===== src/rtl/scroll_ctrl.sv =====
// Scroll sequencer for the six-digit HEX marquee.
// Produces the scroll position sel for the per-digit pattern muxes. It supports
// run/pause, single-step on key edges, scroll direction and four speed settings.
module scroll_ctrl #(
  parameter int TICK_DIV  = 50000000,
  parameter int POSITIONS = 6
) (
  input  logic       clk,
  input  logic       aclr,
  input  logic       run,
  input  logic       dir,
  input  logic       step_req,
  input  logic [1:0] speed,
  output logic [2:0] sel,
  output logic       tick,
  output logic [1:0] state
);

  // Prescaler count never exceeds TICK_DIV-1, so clog2(TICK_DIV) bits are enough.
  localparam int          CW       = $clog2(TICK_DIV);
  localparam logic [31:0] DIV      = 32'(TICK_DIV);
  localparam logic [2:0]  LAST_POS = 3'(POSITIONS - 1);

  typedef enum logic [1:0] {
    ST_PAUSE   = 2'b00,
    ST_RUN     = 2'b01,
    ST_STEP    = 2'b10,
    ST_ILLEGAL = 2'b11
  } state_t;

  state_t        r_state;
  logic [CW-1:0] r_count;
  logic [2:0]    r_sel;
  logic          r_tick;
  logic          r_prev;

  logic          w_edge;
  logic [31:0]   w_period;
  logic [31:0]   w_countExt;
  logic          w_terminal;
  logic          w_advance;
  logic [2:0]    w_selNext;

  // The period is re-evaluated every cycle; a >= compare lets a shortened
  // period wrap immediately instead of counting past the new terminal value.
  assign w_period   = DIV >> speed;
  assign w_countExt = 32'(r_count);
  assign w_terminal = (w_countExt >= (w_period - 32'd1));

  // A step key edge is a rising level seen against last cycle's sample.
  assign w_edge = step_req & ~r_prev;

  // Only STEP and a terminal count while still running move the position;
  // dropping run in the same cycle as a terminal count wins over the advance.
  assign w_advance = (r_state == ST_STEP) ||
                     ((r_state == ST_RUN) && run && w_terminal);

  // Next position wraps at both ends so sel stays inside 0..POSITIONS-1.
  always_comb begin
    w_selNext = r_sel;
    if (dir) begin
      w_selNext = (r_sel == 3'd0) ? LAST_POS : (r_sel - 3'd1);
    end else begin
      w_selNext = (r_sel == LAST_POS) ? 3'd0 : (r_sel + 3'd1);
    end
  end

  // Sequencer FSM with prescaler, position register, tick pulse and key edge
  // register; prev resets to 1 so a key held through reset is not a step.
  always_ff @(posedge clk or negedge aclr) begin
    if (!aclr) begin
      r_state <= ST_PAUSE;
      r_count <= '0;
      r_sel   <= 3'd0;
      r_tick  <= 1'b0;
      r_prev  <= 1'b1;
    end else begin
      r_prev <= step_req;
      r_tick <= w_advance;
      if (w_advance) begin
        r_sel <= w_selNext;
      end
      case (r_state)
        ST_PAUSE: begin
          r_count <= '0;
          if (run) begin
            r_state <= ST_RUN;
          end else if (w_edge) begin
            r_state <= ST_STEP;
          end
        end
        ST_RUN: begin
          if (!run) begin
            r_state <= ST_PAUSE;
            r_count <= '0;
          end else if (w_terminal) begin
            r_count <= '0;
          end else begin
            r_count <= r_count + CW'(1);
          end
        end
        ST_STEP: begin
          r_count <= '0;
          r_state <= ST_PAUSE;
        end
        default: begin
          r_count <= '0;
          r_state <= ST_PAUSE;
        end
      endcase
    end
  end

  assign sel   = r_sel;
  assign tick  = r_tick;
  assign state = r_state;

endmodule


===== config.mk =====
export PLATFORM = ihp-sg13g2
export DESIGN_NAME = scroll_ctrl
export DESIGN_NICKNAME = d
export VERILOG_FILES = /design/src/rtl/scroll_ctrl.sv
export SDC_FILE = /design/constraint.sdc
export NUM_CORES = 1
export LEC_CHECK = 0
export BUFFER_PORTS_ARGS = -buffer_cell sg13g2_buf_2
export CAP_MARGIN = 20
export CORE_ASPECT_RATIO = 1.4
export CORE_MARGIN = 24
export CORE_UTILIZATION = 60
export DETAILED_ROUTE_END_ITERATION = 8
export GPL_ROUTABILITY_DRIVEN = 0
export PLACE_DENSITY = 0.79
export SYNTH_ARGS = -nofsm -noshare
export SYNTH_HDL_FRONTEND = slang
export SYNTH_SLANG_ARGS = --single-unit
export TNS_END_PERCENT = 1

===== constraint.sdc =====
create_clock -name clk -period 2.1 [get_ports clk]
set_clock_uncertainty 0.15 [all_clocks]
set_input_delay 0.21 -clock clk [delete_from_list [all_inputs] [get_ports clk]]
set_output_delay 0.21 -clock clk [all_outputs]
set_load 0.01 [all_outputs]

===== ihp-sg13g2_excerpts/config.mk =====
# Some lines of ihp-sg13g2/config.mk
# A value set with ?= is a default, which the design's own settings replace.
export DONT_USE_CELLS += \
sg13g2_lgcp_1 \
sg13g2_sighold \
sg13g2_slgcp_1 \
sg13g2_dfrbp_2
export IO_PLACER_V ?= Metal2
export IO_PLACER_H ?= Metal3
export CORE_MARGIN ?= 17.5
export PLACE_DENSITY ?= 0.65
export MIN_ROUTING_LAYER    ?= Metal2
export MAX_ROUTING_LAYER    ?= Metal5

===== ihp-sg13g2_excerpts/tech.lef =====
# Some lines of ihp-sg13g2/lef/sg13g2_tech.lef
LAYER Metal1
  TYPE ROUTING ;
  DIRECTION HORIZONTAL ;
  PITCH 0.42 ;
  WIDTH 0.16 ;
END Metal1
LAYER Metal2
  TYPE ROUTING ;
  DIRECTION VERTICAL ;
  PITCH 0.48 ;
  WIDTH 0.20 ;
END Metal2
LAYER Metal3
  TYPE ROUTING ;
  DIRECTION HORIZONTAL ;
  PITCH 0.42 ;
  WIDTH 0.20 ;
END Metal3
LAYER Metal4
  TYPE ROUTING ;
  DIRECTION VERTICAL ;
  PITCH 0.48 ;
  WIDTH 0.20 ;
END Metal4
LAYER Metal5
  TYPE ROUTING ;
  DIRECTION HORIZONTAL ;
  PITCH 0.42 ;
  WIDTH 0.20 ;
END Metal5
# Some lines of ihp-sg13g2/lef/sg13g2_stdcell.lef
SITE CoreSite
  CLASS CORE ;
  SIZE 0.48 BY 3.78 ;
END CoreSite

===== ihp-sg13g2_excerpts/setRC.tcl =====
# Some lines of ihp-sg13g2/setRC.tcl
# Resistance in kohm and capacitance in pF, per um of wire. Final timing uses extracted values instead.
set_layer_rc -layer Metal2 -resistance 2.53519E-03 -capacitance 1.69121E-04
set_layer_rc -layer Metal3 -resistance 1.54329E-03 -capacitance 1.82832E-04
set_layer_rc -layer Metal4 -resistance 6.31424E-04 -capacitance 1.66454E-04
set_layer_rc -layer Metal5 -resistance 6.84051E-04 -capacitance 8.57431E-05
set_wire_rc -signal -resistance 2.07259E-03 -capacitance 1.73072E-04
set_wire_rc -clock -resistance 2.48603E-03 -capacitance 1.44812E-04

===== ihp-sg13g2_excerpts/cells.lib =====
/* Excerpt of the cell library that the flow read, with its values unchanged. It holds, for a
   selection of cell families, the type with the most total area after synthesis of run 1. Some
   cells of the worst setup path after synthesis of run 1 are included. Delay tables are given for
   some arcs of that path, cut to the rows and columns near its slews and loads. Where several
   tables fit an arc's edges, the slowest sets its delay; tables that set no delay on this path are
   left out. Everything else is left out. */
/* ihp-sg13g2/lib/sg13g2_stdcell_typ_1p20V_25C.lib */
library (sg13g2_stdcell_typ_1p20V_25C) {
  delay_model : table_lookup;
  capacitive_load_unit (1,pf);
  leakage_power_unit : "1pW";
  time_unit : "1ns";
  voltage_unit : "1V";
  nom_temperature : 25;
  nom_voltage : 1.2;
  operating_conditions (sg13g2_stdcell_typ_1p20V_25C) {
    process : 1;
    temperature : 25;
    voltage : 1.2;
  }
  lu_table_template (TIMING_DELAY_7x7ds1) {
    variable_1 : input_net_transition;
    variable_2 : total_output_net_capacitance;
  }
  cell (sg13g2_and4_1) {
    area : 14.5152;
    pin (X) {
      direction : "output";
      function : "(A*B*C*D)";
      timing () {
        related_pin : "D";
        timing_sense : positive_unate;
        timing_type : combinational;
        cell_rise (TIMING_DELAY_7x7ds1) {
          index_1 ("0.0966, 0.174");
          index_2 ("0.001, 0.0234, 0.039");
          values ( \
            "0.167619, 0.250848, 0.296248", \
            "0.188147, 0.272422, 0.317811" \
          );
        }
      }
    }
    pin (A) {
      direction : "input";
      capacitance : 0.00236977;
    }
    pin (B) {
      direction : "input";
      capacitance : 0.00249579;
    }
    pin (C) {
      direction : "input";
      capacitance : 0.00249119;
    }
    pin (D) {
      direction : "input";
      capacitance : 0.00249915;
    }
  }
  cell (sg13g2_dfrbpq_1) {
    area : 48.9888;
    cell_leakage_power : 510.516;
    pin (Q) {
      direction : "output";
      function : "IQ";
      timing () {
        related_pin : "CLK";
        timing_sense : non_unate;
        timing_type : rising_edge;
        cell_rise (TIMING_DELAY_7x7ds1) {
          index_1 ("0.0186, 0.0966");
          index_2 ("0.001, 0.0234");
          values ( \
            "0.156312, 0.221556", \
            "0.193883, 0.259702" \
          );
        }
      }
    }
    pin (CLK) {
      direction : "input";
      capacitance : 0.00276968;
    }
    pin (D) {
      direction : "input";
      capacitance : 0.00141962;
    }
    pin (RESET_B) {
      direction : "input";
      capacitance : 0.00508666;
    }
    ff (IQ,IQN) {
      clear : "RESET_B'";
      clocked_on : "CLK";
      next_state : "D";
    }
  }
  cell (sg13g2_nand4_1) {
    area : 10.8864;
    pin (Y) {
      direction : "output";
      function : "!(A*B*C*D)";
      timing () {
        related_pin : "D";
        timing_sense : negative_unate;
        timing_type : combinational;
        cell_fall (TIMING_DELAY_7x7ds1) {
          index_1 ("0.0186, 0.0966, 0.174");
          index_2 ("0.001, 0.0234");
          values ( \
            "0.0829563, 0.26089", \
            "0.108794, 0.289985", \
            "0.1265, 0.313436" \
          );
        }
      }
    }
    pin (A) {
      direction : "input";
      capacitance : 0.00287103;
    }
    pin (B) {
      direction : "input";
      capacitance : 0.00301034;
    }
    pin (C) {
      direction : "input";
      capacitance : 0.00302907;
    }
    pin (D) {
      direction : "input";
      capacitance : 0.00299934;
    }
  }
  cell (sg13g2_nor2_1) {
    area : 7.2576;
    cell_leakage_power : 82.9235;
    pin (Y) {
      direction : "output";
      function : "!(A+B)";
      timing () {
        related_pin : "B";
        timing_sense : negative_unate;
        timing_type : combinational;
        cell_fall (TIMING_DELAY_7x7ds1) {
          index_1 ("0.0186, 0.0966, 0.174");
          index_2 ("0.001, 0.0234");
          values ( \
            "0.0219387, 0.0737406", \
            "0.0431965, 0.119781", \
            "0.0545436, 0.154157" \
          );
        }
      }
    }
    pin (A) {
      direction : "input";
      capacitance : 0.00304068;
    }
    pin (B) {
      direction : "input";
      capacitance : 0.00291906;
    }
  }
  cell (sg13g2_xnor2_1) {
    area : 14.5152;
    cell_leakage_power : 194.767;
    pin (Y) {
      direction : "output";
      function : "!(A^B)";
      timing () {
        related_pin : "B";
        timing_sense : positive_unate;
        timing_type : combinational;
        when : "A";
        cell_rise (TIMING_DELAY_7x7ds1) {
          index_1 ("0.0186, 0.0966, 0.174");
          index_2 ("0.001, 0.0234");
          values ( \
            "0.0680719, 0.134896", \
            "0.100331, 0.168662", \
            "0.121679, 0.190904" \
          );
        }
      }
    }
    pin (A) {
      direction : "input";
      capacitance : 0.00562179;
    }
    pin (B) {
      direction : "input";
      capacitance : 0.00508831;
    }
  }
}

Yosys cells after proc, flatten, opt, wreduce, memory -nomap -nowiden
Index checks and enable logic that the tools add are counted.
Widths: inputs -> output; s select.

word-level totals
  bits in latches = 0
  RAM bits = 0
  word-level logic and storage cells = 34
  memories kept = 0
  memory bits (read-only) = 0
  output and inout bits = 6
  flip-flop bits (word level) = 33

cells by class
  shifts and indexed selects = 1
  eq/ne operators = 5
  order comparisons = 1
  div/mod/pow operators = 0
  bitwise gates (word level) = 2
  reduce and logical (&&, ||, !) cells = 6
  multiplexer cells = 10
  $mul = 0
  add/subtract/negate cells = 4

operators with widths
  operator               count
  $mux 26                3
  $ge 26x32->1           1
  $shr 26x2->32 const A  1
  $sub 32x1->32 const B  1
  $add 26x1->26 const B  1
  $mux 3                 3
  $mux 2                 3
  $pmux 2 s2             1
  $add 3x1->3 const B    1
  $eq 3x3->1 const B     1
  $logic_not 3->1        1
  $ne 3x3->1 const B     1
  $sub 3x1->3 const B    1
  $eq 2x1->1 const B     1
  $eq 2x2->1 const B     1
  $logic_and 1x1->1      2
  $logic_not 2->1        1
  $ne 2x2->1 const B     1
  $reduce_and 2->1       1
  $and 1x1->1            1
  $logic_or 1x1->1       1
  $not 1->1              1

Depth between registers and ports, before layout
Gate-level depths: netlist of run 1.

  depth after elaboration = 6
  depth in mapped cells = 12
  depth with buffers taken out = 9

Least setup slack after synthesis of run 1
Ideal clock, no wire load.

  path type = flip-flop to flip-flop
  start point = register r_count[0]
  end point = register r_count[24]
  clock period less this slack = 1888 ps
  slack = 212 ps
  arrival = 1615 ps
  cell stages (with the launch flop) = 10
  path through = dfrbpq_1 -> nand4_1 -> nor4_2 -> nand4_1 -> nor2_2 -> nand3_1 -> nor2_2 -> and4_1 -> xnor2_1 -> nor2_1

on the way
  word-level cells in the longest chain between the ends = 4
  elaborated cells on any way between the ends = 5

RTL lines
  item                                                  line    RTL
  start, declared                                       32      logic [CW-1:0] r_count;
  start signal, assigned                                99      r_count <= r_count + CW'(1);
  $add 26x1->26 / $ge 26x32->1 (equally long branches)  99, 48
  $mux 26 *                                             96      end else if (w_terminal) begin
  $mux 26 *                                             93      if (!run) begin
  $mux 26 *                                             83      case (r_state)

Mark *: on every way between the ends. The rest lies on a longest branch, timed or not.
A chain may end at the register's enable or synchronous reset.

Worst setup path after layout of run 1
Ends and elaborated chain as after synthesis.

Use of the excerpt's cells after synthesis of run 1
instances and area
  cell              count  area of all instances (um2)
  dfrbpq_1          33     1616.6
  nor2_1            39     283.0
  xnor2_1           16     232.2
  and4_1            3      43.5
  nand4_1           4      43.5
  other types (23)  122    1184.6
  total             217    3403.6

Cell delays on the worst setup path before layout of run 1
Ideal clock, no wire load.

start of the path
  path type = flip-flop to flip-flop
  clock arrival at the launching flip-flop = 0.0000 ns

arcs
  cell      timing arc  edge in and out  input transition (ns)  fanout  load capacitance (pF)  cell delay (ns)  output arrival (ns)
  dfrbpq_1  CLK->Q      rise->rise       0.0000                 5       0.0174                 0.1951           0.1951
  nand4_1   B->Y        rise->fall       0.0802                 5       0.0188                 0.2368           0.4319
  nor4_2    C->Y        fall->rise       0.2376                 3       0.0108                 0.2040           0.6359
  nand4_1   D->Y        rise->fall       0.1726                 2       0.0105                 0.2056           0.8416
  nor2_2    B->Y        fall->rise       0.1565                 3       0.0113                 0.1037           0.9452
  nand3_1   C->Y        rise->fall       0.0866                 5       0.0196                 0.1961           1.1413
  nor2_2    A->Y        fall->rise       0.1854                 6       0.0196                 0.1484           1.2897
  and4_1    D->X        rise->rise       0.1143                 2       0.0082                 0.1992           1.4889
  xnor2_1   B->Y        rise->rise       0.0591                 1       0.0030                 0.0908           1.5797
  nor2_1    B->Y        rise->fall       0.0616                 1       0.0014                 0.0349           1.6146

end of the path
  arrival = 1.6146 ns
  data required time = 1.8262 ns
  slack = 0.2116 ns

==> results_dict.tcl, run 1 <==
set metrics [dict create \
    rrSetupSlack_ps 240 \
    drive_gt1_share_pct 11.0 \
    netlist_instances 217 \
    synth-seq-cells 33 \
    dp.final_hpwl_mm 3.97 \
    wl_metal4_um 144 \
    synth.distinct_cells 28 \
    fin_setup_tns_ps 0 \
    grt-ovfl-total 0 \
    fp.dieH_um 137 \
    final_util_pct 71.6 \
    grt_usage_pct 5.12 \
    ys_seq_area_share_pct 47.5 \
    num_vias 1530 \
    post_drt_wl_per_cell_um 20.9 \
    peakVddDrop_mv 3.04 \
    cp.arrival_ps 1820 \
    place_ws_ps 102 \
    status "complete, no violations" \
    syn_area_sq_um 3400 \
    grt_pass1_wl_mm 8.78 \
    syn_to_final_growth_pct 10.9 \
    cts_root_buf "buf_4" \
    rows 22 \
    antenna_found_initial 0 \
    cts_tree "built" \
    clockBufferDepth 2 \
    die_x_um 112 \
    crit_slowest_cell "dfrbpq_1" \
    slew_headroom_pct 90.5 \
    setup_viol 0 \
    taps 0 \
    wl_mm 5.31 \
    detail-route-antenna-nets 0 \
    diodes 0 \
    fmax_mhz 537 \
    drtPass1Iterations 4 \
    crit_fanout 6 \
    regArea_sq_um 1620 \
    clk_latency_ps 220 \
    setup_slack_ps 238 \
    drv_cap 0 \
    coreArea_sq_um 5270 \
    period_minus_slack_ps 1860 \
    drtIter0Drc 82 \
    cts.sinks 33 \
    critPathRequiredTime_ps 2050 \
    path_cells "nand4_1, nor4_2, nand4_1, nor2_2, nand3_1, buf_4, nor2_2, and4_1, xnor2_1, nor2_1" \
    start_util_pct 64.6 \
    report.final.slew_viol_count 0 \
    rsz0062_at_grt "false" \
    hold_violations 0 \
    max_stage_delay_ps 230 \
    wl_metal3_mm 2.06 \
    avgViaCountPerCell 6.02 \
    wl_metal2_mm 3.11 \
    p_per_area_nw_per_um2 337 \
    synth.avg_cell_area_sq_um 15.7 \
    crit_type "reg2reg" \
    drc 0 \
    h-tree-depth 3 \
    synth_warnings 1 \
    grt_max_degree 9 \
    tightest_slew_ps 239 \
    grt_pass1_vias 1513 \
    worstHoldPathType "in2async" \
    layout.nets 256 \
    multi_input_area_sq_um 1660 \
    crit_path_start_kind "flop" \
    cts_buffers 9 \
    period_share_pct 88.7 \
    nFillCells 252 \
    dieArea_sq_um 15300 \
    synth_top_flop_cell "dfrbpq_1" \
    clkSlewWorstSetupHoldPaths_ps 40 \
    drv_fanout 0 \
    synth_nets 224 \
    p_leak_nw 110 \
    setup.worst_path.end_class "flop" \
    portBuffers 12 \
    io_pins 13 \
]
per-stage QoR:
step | instances | hold slack [ps] | power, mW | area [sq um]
CTS | 251 | 0.512 | 1.28 | 3740
global route | 254 | 38.5 | 1.32 | 3770
floorplan | 217 | 98.0 | 0.925 | 3400
detailed placement | 234 | 112 | 0.962 | 3550
global placement | 234 | 107 | 0.958 | 3550
finish | 254 | 66.4 | 1.27 | 3770
what timing repair did:
action	4_1_cts	5_1_grt
hold endpoints to repair	2	1
gates resized for setup	0	0
hold buffers	1	1
setup buffers	0	2
setup endpoints to repair	0	7
worst max-delay path: cells and delay by family, from the launching register on:
| family | cells | cell delay, ps |
|---|---|---|
| buf+inv | 1 | 110 |
| xor+xnor | 1 | 100 |
| flops | 1 | 230 |
| simple gates | 8 | 1170 |
logic make-up (layout without fill, tap and decap cells):
logic type                Yosys count  after routing  synth area share [%]
xor gates and xnor gates           27             27                  11.5
buffers and inverters              20             57                  3.62
muxes                               2              2                  1.07
DFF                                33             33                  47.5
and+or+nand+nor                   104            104                  27.2
AOI/OAI and AO/OA                  31             31                  9.11
placed cells by master, fill, tap and decap left out:
| cell | netlist | final |
|---|---|---|
| and4_1 | 3 | 3 |
| or2_2 | 1 | 1 |
| nor4_1 | 2 | 2 |
| xnor2_1 | 16 | 16 |
| nor3_1 | 4 | 4 |
| nand4_1 | 4 | 4 |
| inv_1 | 13 | 20 |
| buf_1 | 6 | 11 |
| dlygate4sd3_1 | 0 | 2 |
| nand3_1 | 13 | 13 |
| o21ai_1 | 13 | 13 |
| a21oi_1 | 8 | 8 |
| a221oi_1 | 2 | 2 |
| buf_2 | 1 | 14 |
| mux2_1 | 2 | 2 |
| a21o_1 | 2 | 2 |
| nor4_2 | 1 | 1 |
| nand2b_1 | 4 | 4 |
| or4_1 | 2 | 2 |
| nand2_1 | 14 | 14 |
| dfrbpq_1 | 33 | 33 |
| or3_1 | 1 | 1 |
| a22oi_1 | 6 | 6 |
| nor2_2 | 2 | 2 |
| buf_4 | 0 | 10 |
| xor2_1 | 11 | 11 |
| nor2b_1 | 1 | 1 |
| nand3b_1 | 5 | 5 |
| nor2_1 | 39 | 39 |
| and2_1 | 8 | 8 |
report_power, final:
group / switching [mW] / internal, mW / total (mW)
Clock: 0.152 / 0.167 / 0.318
Combinational: 0.0475 / 0.0321 / 0.0796
Sequential: 0.0115 / 0.863 / 0.875
Total: 0.211 / 1.06 / 1.27
cells in the mapped netlist, types with 2 or more instances:
cell / n / area (sq um)
a21o_1: 2 / 25.4
nand3b_1: 5 / 63.5
buf_1: 6 / 43.5
nor4_1: 2 / 21.8
nand2b_1: 4 / 36.3
nand4_1: 4 / 43.5
nor3_1: 4 / 36.3
or4_1: 2 / 29.0
and4_1: 3 / 43.5
and2_1: 8 / 72.6
nor2_2: 2 / 21.8
xor2_1: 11 / 160
nand3_1: 13 / 118
nor2_1: 39 / 283
inv_1: 13 / 70.8
a21oi_1: 8 / 72.6
o21ai_1: 13 / 118
nand2_1: 14 / 102
mux2_1: 2 / 36.3
xnor2_1: 16 / 232
a221oi_1: 2 / 29.0
a22oi_1: 6 / 65.1
dfrbpq_1: 33 / 1620
path summary, 6_finish.rpt:
path / end / startpoint / cells past startpoint
max: r_count[24] / r_count[0] / 10
min: r_count[10] / aclr / 1
max reg2reg: r_count[24] / r_count[0] / 10
min reg2reg: state[1] / r_prev / 2
max in group asynchronous: state[0] / aclr / 3
min in group clk: state[1] / r_prev / 2
sequential cells by signal (all words and copies together), names as in the netlist:
register / flops
r_prev: 1
r_count: 26
tick: 1
sel: 3
state: 2
metal layers:
metal | part of all wire [%] | vias to the layer above | GRT usage, %
Metal3 | 39 | 31 | 7.33
Metal5 | 0 | - | 0
Metal2 | 59 | 671 | 13.8
Metal1 | - | 828 | -
Metal4 | 2.7 | 0 | 0
layout make-up:
cell class                      count  share of cell area, %
Sequential cell                    33                   42.8
Inverter                           13                   1.88
Multi-Input combinational cell    164                   44.1
Clock buffer                        9                   3.46
Timing Repair Buffer               28                   6.73
Clock inverter                      7                   1.01
(Power assumes the default switching activity.)
==> run 2: changes to the inputs <==
--- a/config.mk
+++ b/config.mk
@@ -14,2 +14,3 @@
 export GPL_ROUTABILITY_DRIVEN = 0
+export MAX_ROUTING_LAYER = Metal4
 export PLACE_DENSITY = 0.79
--- a/constraint.sdc
+++ b/constraint.sdc
@@ -4,2 +4,2 @@
 set_output_delay 0.21 -clock clk [all_outputs]
-set_load 0.01 [all_outputs]
+set_load 0.005 [all_outputs]
==> run 2 against run 1 <==
Total power about the same. Sequential share of layout area shrank 0.10 points. Worst hold slack lost 7.6 ps. Global-route usage up 2.0 points. Combinational power shrank 3.1%. Final area up 0.24%. Die area did not move. Via count up 0.98%. Maximum frequency decreased by 0.46%. First-iteration DRC count rose by 6.1%. Critical endpoint unchanged. Highest routed layer unchanged.
==> results_dict.tcl, run 2 (synthesis results as in run 1) <==
set metrics [dict create \
    worstHoldPathType "in2async" \
    fin_setup_tns_ps 0 \
    grt-ovfl-total 0 \
    power_mw 1.27 \
    crit_type "reg2reg" \
    drv_cap 0 \
    place_area_sq_um 3550 \
    taps 0 \
    clockBufferDepth 2 \
    diodes 0 \
    period_minus_slack_ps 1870 \
    cts_buffers 9 \
    antenna_found_initial 0 \
    cts_root_buf "buf_4" \
    start_util_pct 64.6 \
    h-tree-depth 3 \
    drtIter0Drc 87 \
    clkSlewWorstSetupHoldPaths_ps 40 \
    drc 0 \
    syn_to_final_growth_pct 11.1 \
    largest_reg_flops 26 \
    layout_common_cells "39 x nor2_1, 33 x dfrbpq_1, 20 x inv_1, 16 x xnor2_1, 15 x buf_2" \
    detail-route-antenna-nets 0 \
    rsz0062_at_grt "false" \
    design_area_sq_um 3780 \
    report.final.slew_viol_count 0 \
    avgViaCountPerCell 6.06 \
    top_register "r_count" \
    clk_latency_ps 220 \
    grtUsagemetal2_pct 13.9 \
    drv_fanout 0 \
    peakVddDrop_mv 3.03 \
    grt_use_metal4_pct 0 \
    cts.sinks 33 \
    final_util_pct 71.8 \
    drtPass1Iterations 4 \
    final_common_cell "nor2_1" \
    io_pins 13 \
    grt-busiest-layer "Metal2" \
    slew_headroom_pct 90.6 \
    die_x_um 112 \
    dp.final_hpwl_mm 3.97 \
    tightest_slew_ps 235 \
    num_vias 1545 \
    path_cells "nand4_1, nor4_2, nand4_1, buf_2, nor2_2, nand3_1, buf_4, nor2_2, and4_1, xnor2_1, nor2_1" \
    place_inst 234 \
    portBuffers 12 \
    max_stage_delay_ps 230 \
    cts_tree "built" \
    p_leak_nw 109 \
    fp.dieH_um 137 \
    status "complete, no violations" \
    dieArea_sq_um 15300 \
    grt_usage_pct 7.09 \
    crit_slowest_cell "dfrbpq_1" \
    cts_resized 0 \
    final_cells 255 \
    setup.worst_path.end_class "flop" \
    globalRoutemetal3Util_pct 7.33 \
    critPathRequiredTime_ps 2060 \
    setup_viol 0 \
    crit_fanout 6 \
    period_share_pct 89.1 \
    grt_pass1_vias 1518 \
    grt_pass1_wl_mm 8.83 \
    layout.nets 257 \
    cp.arrival_ps 1830 \
    drive_gt1_share_pct 11.4 \
    p_per_area_nw_per_um2 336 \
    post_drt_wl_per_cell_um 20.8 \
    hold_violations 0 \
    fmax_mhz 535 \
    rows 22 \
    wl_mm 5.31 \
    coreArea_sq_um 5270 \
    grt_max_degree 9 \
    crit_path_start_kind "flop" \
]
[run 2: cell count changes in the layout (fill, tap and decap cells not counted), sizes merged]
cell / before / now
buf: 35 / 36
[run 2: per-layer routing]
layer	vias to the layer above	wire length, um	share of wire (%)
Metal5	-	0	0
Metal4	0	192	3.6
Metal3	29	2080	39
Metal2	686	3030	57
Metal1	830	-	-
[run 2: repair_timing]
| action | in CTS | in global routing |
|---|---|---|
| endpoints found under the setup margin | 0 | 7 |
| endpoints found under the hold margin | 2 | 1 |
| hold buffers | 1 | 1 |
| setup buffers | 0 | 3 |
[run 2: where the power goes]
group          switching (mW)  internal [mW]
logic                  0.0451         0.0320
registers              0.0114          0.863
clock network           0.154          0.167
total                   0.210           1.06
[run 2: worst max-delay path: cells and delay by family, from the launching register on]
family	cells	cell delay, ps
and+or+nand+nor	8	1060
DFF	1	230
buffers and inverters	2	220
xor gates and xnor gates	1	100
[run 2: stage by stage]
step | hold slack [ps] | setup slack [ps]
2_1_floorplan | 98.0 | 212
3_3_place_gp | 107 | 153
3_5_place_dp | 112 | 102
4_1_cts | 0.512 | 92.0
5_1_grt | 38.5 | 3.51
6_report | 58.8 | 230
[run 2: final cells by class]
class	instances	area, sq um
Clock buffer	9	131
Inverter	13	70.8
Multi-Input combinational cell	164	1660
Timing Repair Buffer	29	263
Sequential cell	33	1620
Clock inverter	7	38.1
Fill cell	253	1490
[run 2: final timing paths]
path                       depth (start not counted)        from          end  slack, ps
max                                               11  r_count[0]  r_count[24]        230
min                                                1        aclr  r_count[10]         60
max reg2reg                                       11  r_count[0]  r_count[24]        230
min reg2reg                                        2      r_prev     state[1]        120
max in group asynchronous                          3        aclr       r_prev       1220
min in group clk                                   2      r_prev     state[1]        120
==> run 3: changes to the inputs <==
--- a/config.mk
+++ b/config.mk
@@ -12,2 +12,3 @@
 export CORE_UTILIZATION = 60
+export CTS_CLUSTER_DIAMETER = 120
 export DETAILED_ROUTE_END_ITERATION = 8
==> constraint.sdc (replaced) <==
create_clock -name clk -period 2.1 [get_ports clk]
set_clock_uncertainty 0.15 [all_clocks]
set_input_delay 0.525 -clock clk [delete_from_list [all_inputs] [get_ports clk]]
set_output_delay 0.525 -clock clk [all_outputs]
set_load 0.005 [all_outputs]
==> run 3 against run 2 <==
Cell count is 0.39% lower. Critical endpoint is now r_count[25]. First-iteration DRC count is 28% higher. Highest routed layer unchanged. Final area is 0.67% lower. Register-to-register slack worse by 120 ps. Die area stayed put. Flip-flop and latch count stayed put. Via count is 0.91% higher. Critical path type unchanged. Non-clock buffer count is 1 lower.
==> results_dict.tcl, run 3 (synthesis results as in run 1) <==
set metrics [dict create \
    dieArea_sq_um 15300 \
    period_minus_slack_ps 1990 \
    grt_usage_pct 7.15 \
    crit_fanout 6 \
    cp.arrival_ps 1940 \
    drv_fanout 0 \
    crit_slowest_cell "nand4_1" \
    antenna_found_initial 0 \
    layout_common_cells "39 x nor2_1, 33 x dfrbpq_1, 20 x inv_1, 16 x xnor2_1, 15 x buf_2" \
    place_area_sq_um 3570 \
    crit_path_start_kind "flop" \
    clockBufferDepth 2 \
    final_cells 254 \
    largest_reg_flops 26 \
    drtIter0Drc 111 \
    portBuffers 12 \
    drive_gt1_share_pct 11.4 \
    fmax_mhz 502 \
    fp.dieH_um 137 \
    period_share_pct 94.9 \
    postCtsHoldBufs 0 \
    path_cells "nand4_1, nor4_2, nand4_1, nor2_2, nand3_1, buf_4, nor2_2, and4_1, a21oi_1, nor2_1" \
    crit_type "reg2reg" \
    num_vias 1559 \
    p_per_area_nw_per_um2 339 \
    cts_tree "built" \
    coreArea_sq_um 5270 \
    rrSetupSlack_ps 110 \
    cts_root_buf "buf_4" \
    nFillCells 257 \
    critPathRequiredTime_ps 2040 \
    max_stage_delay_ps 240 \
    grt_pass1_vias 1566 \
    rows 22 \
    status "complete, no violations" \
    grt-ovfl-total 0 \
    worstHoldPathType "reg2reg" \
    drtPass1Iterations 4 \
    hold_violations 0 \
    avgViaCountPerCell 6.14 \
    whs_path_depth 2 \
    grt_max_degree 9 \
    diodes 0 \
    r2r_cells 10 \
    fin_hold_ws_ps 124 \
    drv_cap 0 \
    dp.final_hpwl_mm 4.02 \
    final_common_cell "nor2_1" \
    syn_to_final_growth_pct 10.4 \
    post_drt_wl_per_cell_um 21.2 \
    detail-route-antenna-nets 0 \
    design_area_sq_um 3760 \
    wl_mm 5.38 \
    peakVddDrop_mv 1.92 \
    die_x_um 112 \
    clk_latency_ps 220 \
    p_leak_nw 109 \
    setup.worst_path.end_class "flop" \
    hp-start "r_prev" \
    report.final.slew_viol_count 0 \
    holdPathEnd "state[1]" \
    cp_num_buf_inv 1 \
    setup_viol 0 \
    clkSlewWorstSetupHoldPaths_ps 40 \
    start_util_pct 64.6 \
    r2r_start "r_count[0]" \
    cts.sinks 33 \
    cp_top_family "simple AND/OR/NAND/NOR gates" \
    io_pins 13 \
    drc 0 \
    tightest_slew_ps 242 \
    slew_headroom_pct 90.3 \
    top_register "r_count" \
    cts_buffers 9 \
    power_mw 1.27 \
    place_inst 236 \
    taps 0 \
    grt_pass1_wl_mm 9.06 \
    r2r-end "r_count[25]" \
    h-tree-depth 3 \
    layout.nets 256 \
]
[run 3: worst max-delay path by stage]
stage	startpoint	to	slack (ps)	cells past startpoint
CTS	r_count[0]	r_count[25]	60	9
finish	r_count[0]	r_count[25]	110	10
detailed placement	speed[0]	sel[1]	-40	11
global route	r_count[0]	r_count[25]	-20	10
global placement	speed[0]	sel[0]	50	11
floorplan	speed[0]	r_count[10]	80	12
[run 3: timing repair]
item	CTS	global route
gates resized for setup	0	0
setup buffers	0	2
endpoints found under the setup margin	0	6
[run 3: worst register-to-register path, stage delays in order, from the launching register on]
cell and delay [ps]:
dfrbpq_1 230, nand4_1 190, nor4_2 230, nand4_1 240, nor2_2 130, nand3_1 120, buf_4 110, nor2_2 130
and4_1 220, a21oi_1 80, nor2_1 60
[run 3: metal layers]
metal | track usage (%) | vias to the layer above | routed length [um]
Metal5 | - | - | 0
Metal4 | 0.150 | 0 | 181
Metal3 | 7.28 | 34 | 2150
Metal2 | 14.0 | 697 | 3050
Metal1 | - | 828 | -
[run 3: layout make-up]
cell class	instances	area, sq um	share of cell area (%)
clock inverters	7	38.1	1.01
inverters	13	70.8	1.88
clock buffers	9	131	3.48
multi-input cells	164	1660	44.3
flip-flops and latches	33	1620	43.0
repair buffers	28	238	6.33
[run 3: metrics by stage]
stage                     util [%]  worst slack, ps  setup TNS, ps
after floorplan                  -             75.3              0
after global placement        67.7             48.2              0
after detailed placement      67.7            -36.4          -55.6
after CTS                     70.9             58.0              0
after global routing          71.3            -22.8          -36.3
final                         71.3              108              0
[run 3: power by group]
| part | switching, mW | internal (mW) |
|---|---|---|
| Combinational | 0.0444 | 0.0306 |
| Clock | 0.157 | 0.167 |
| Sequential | 0.0109 | 0.863 |
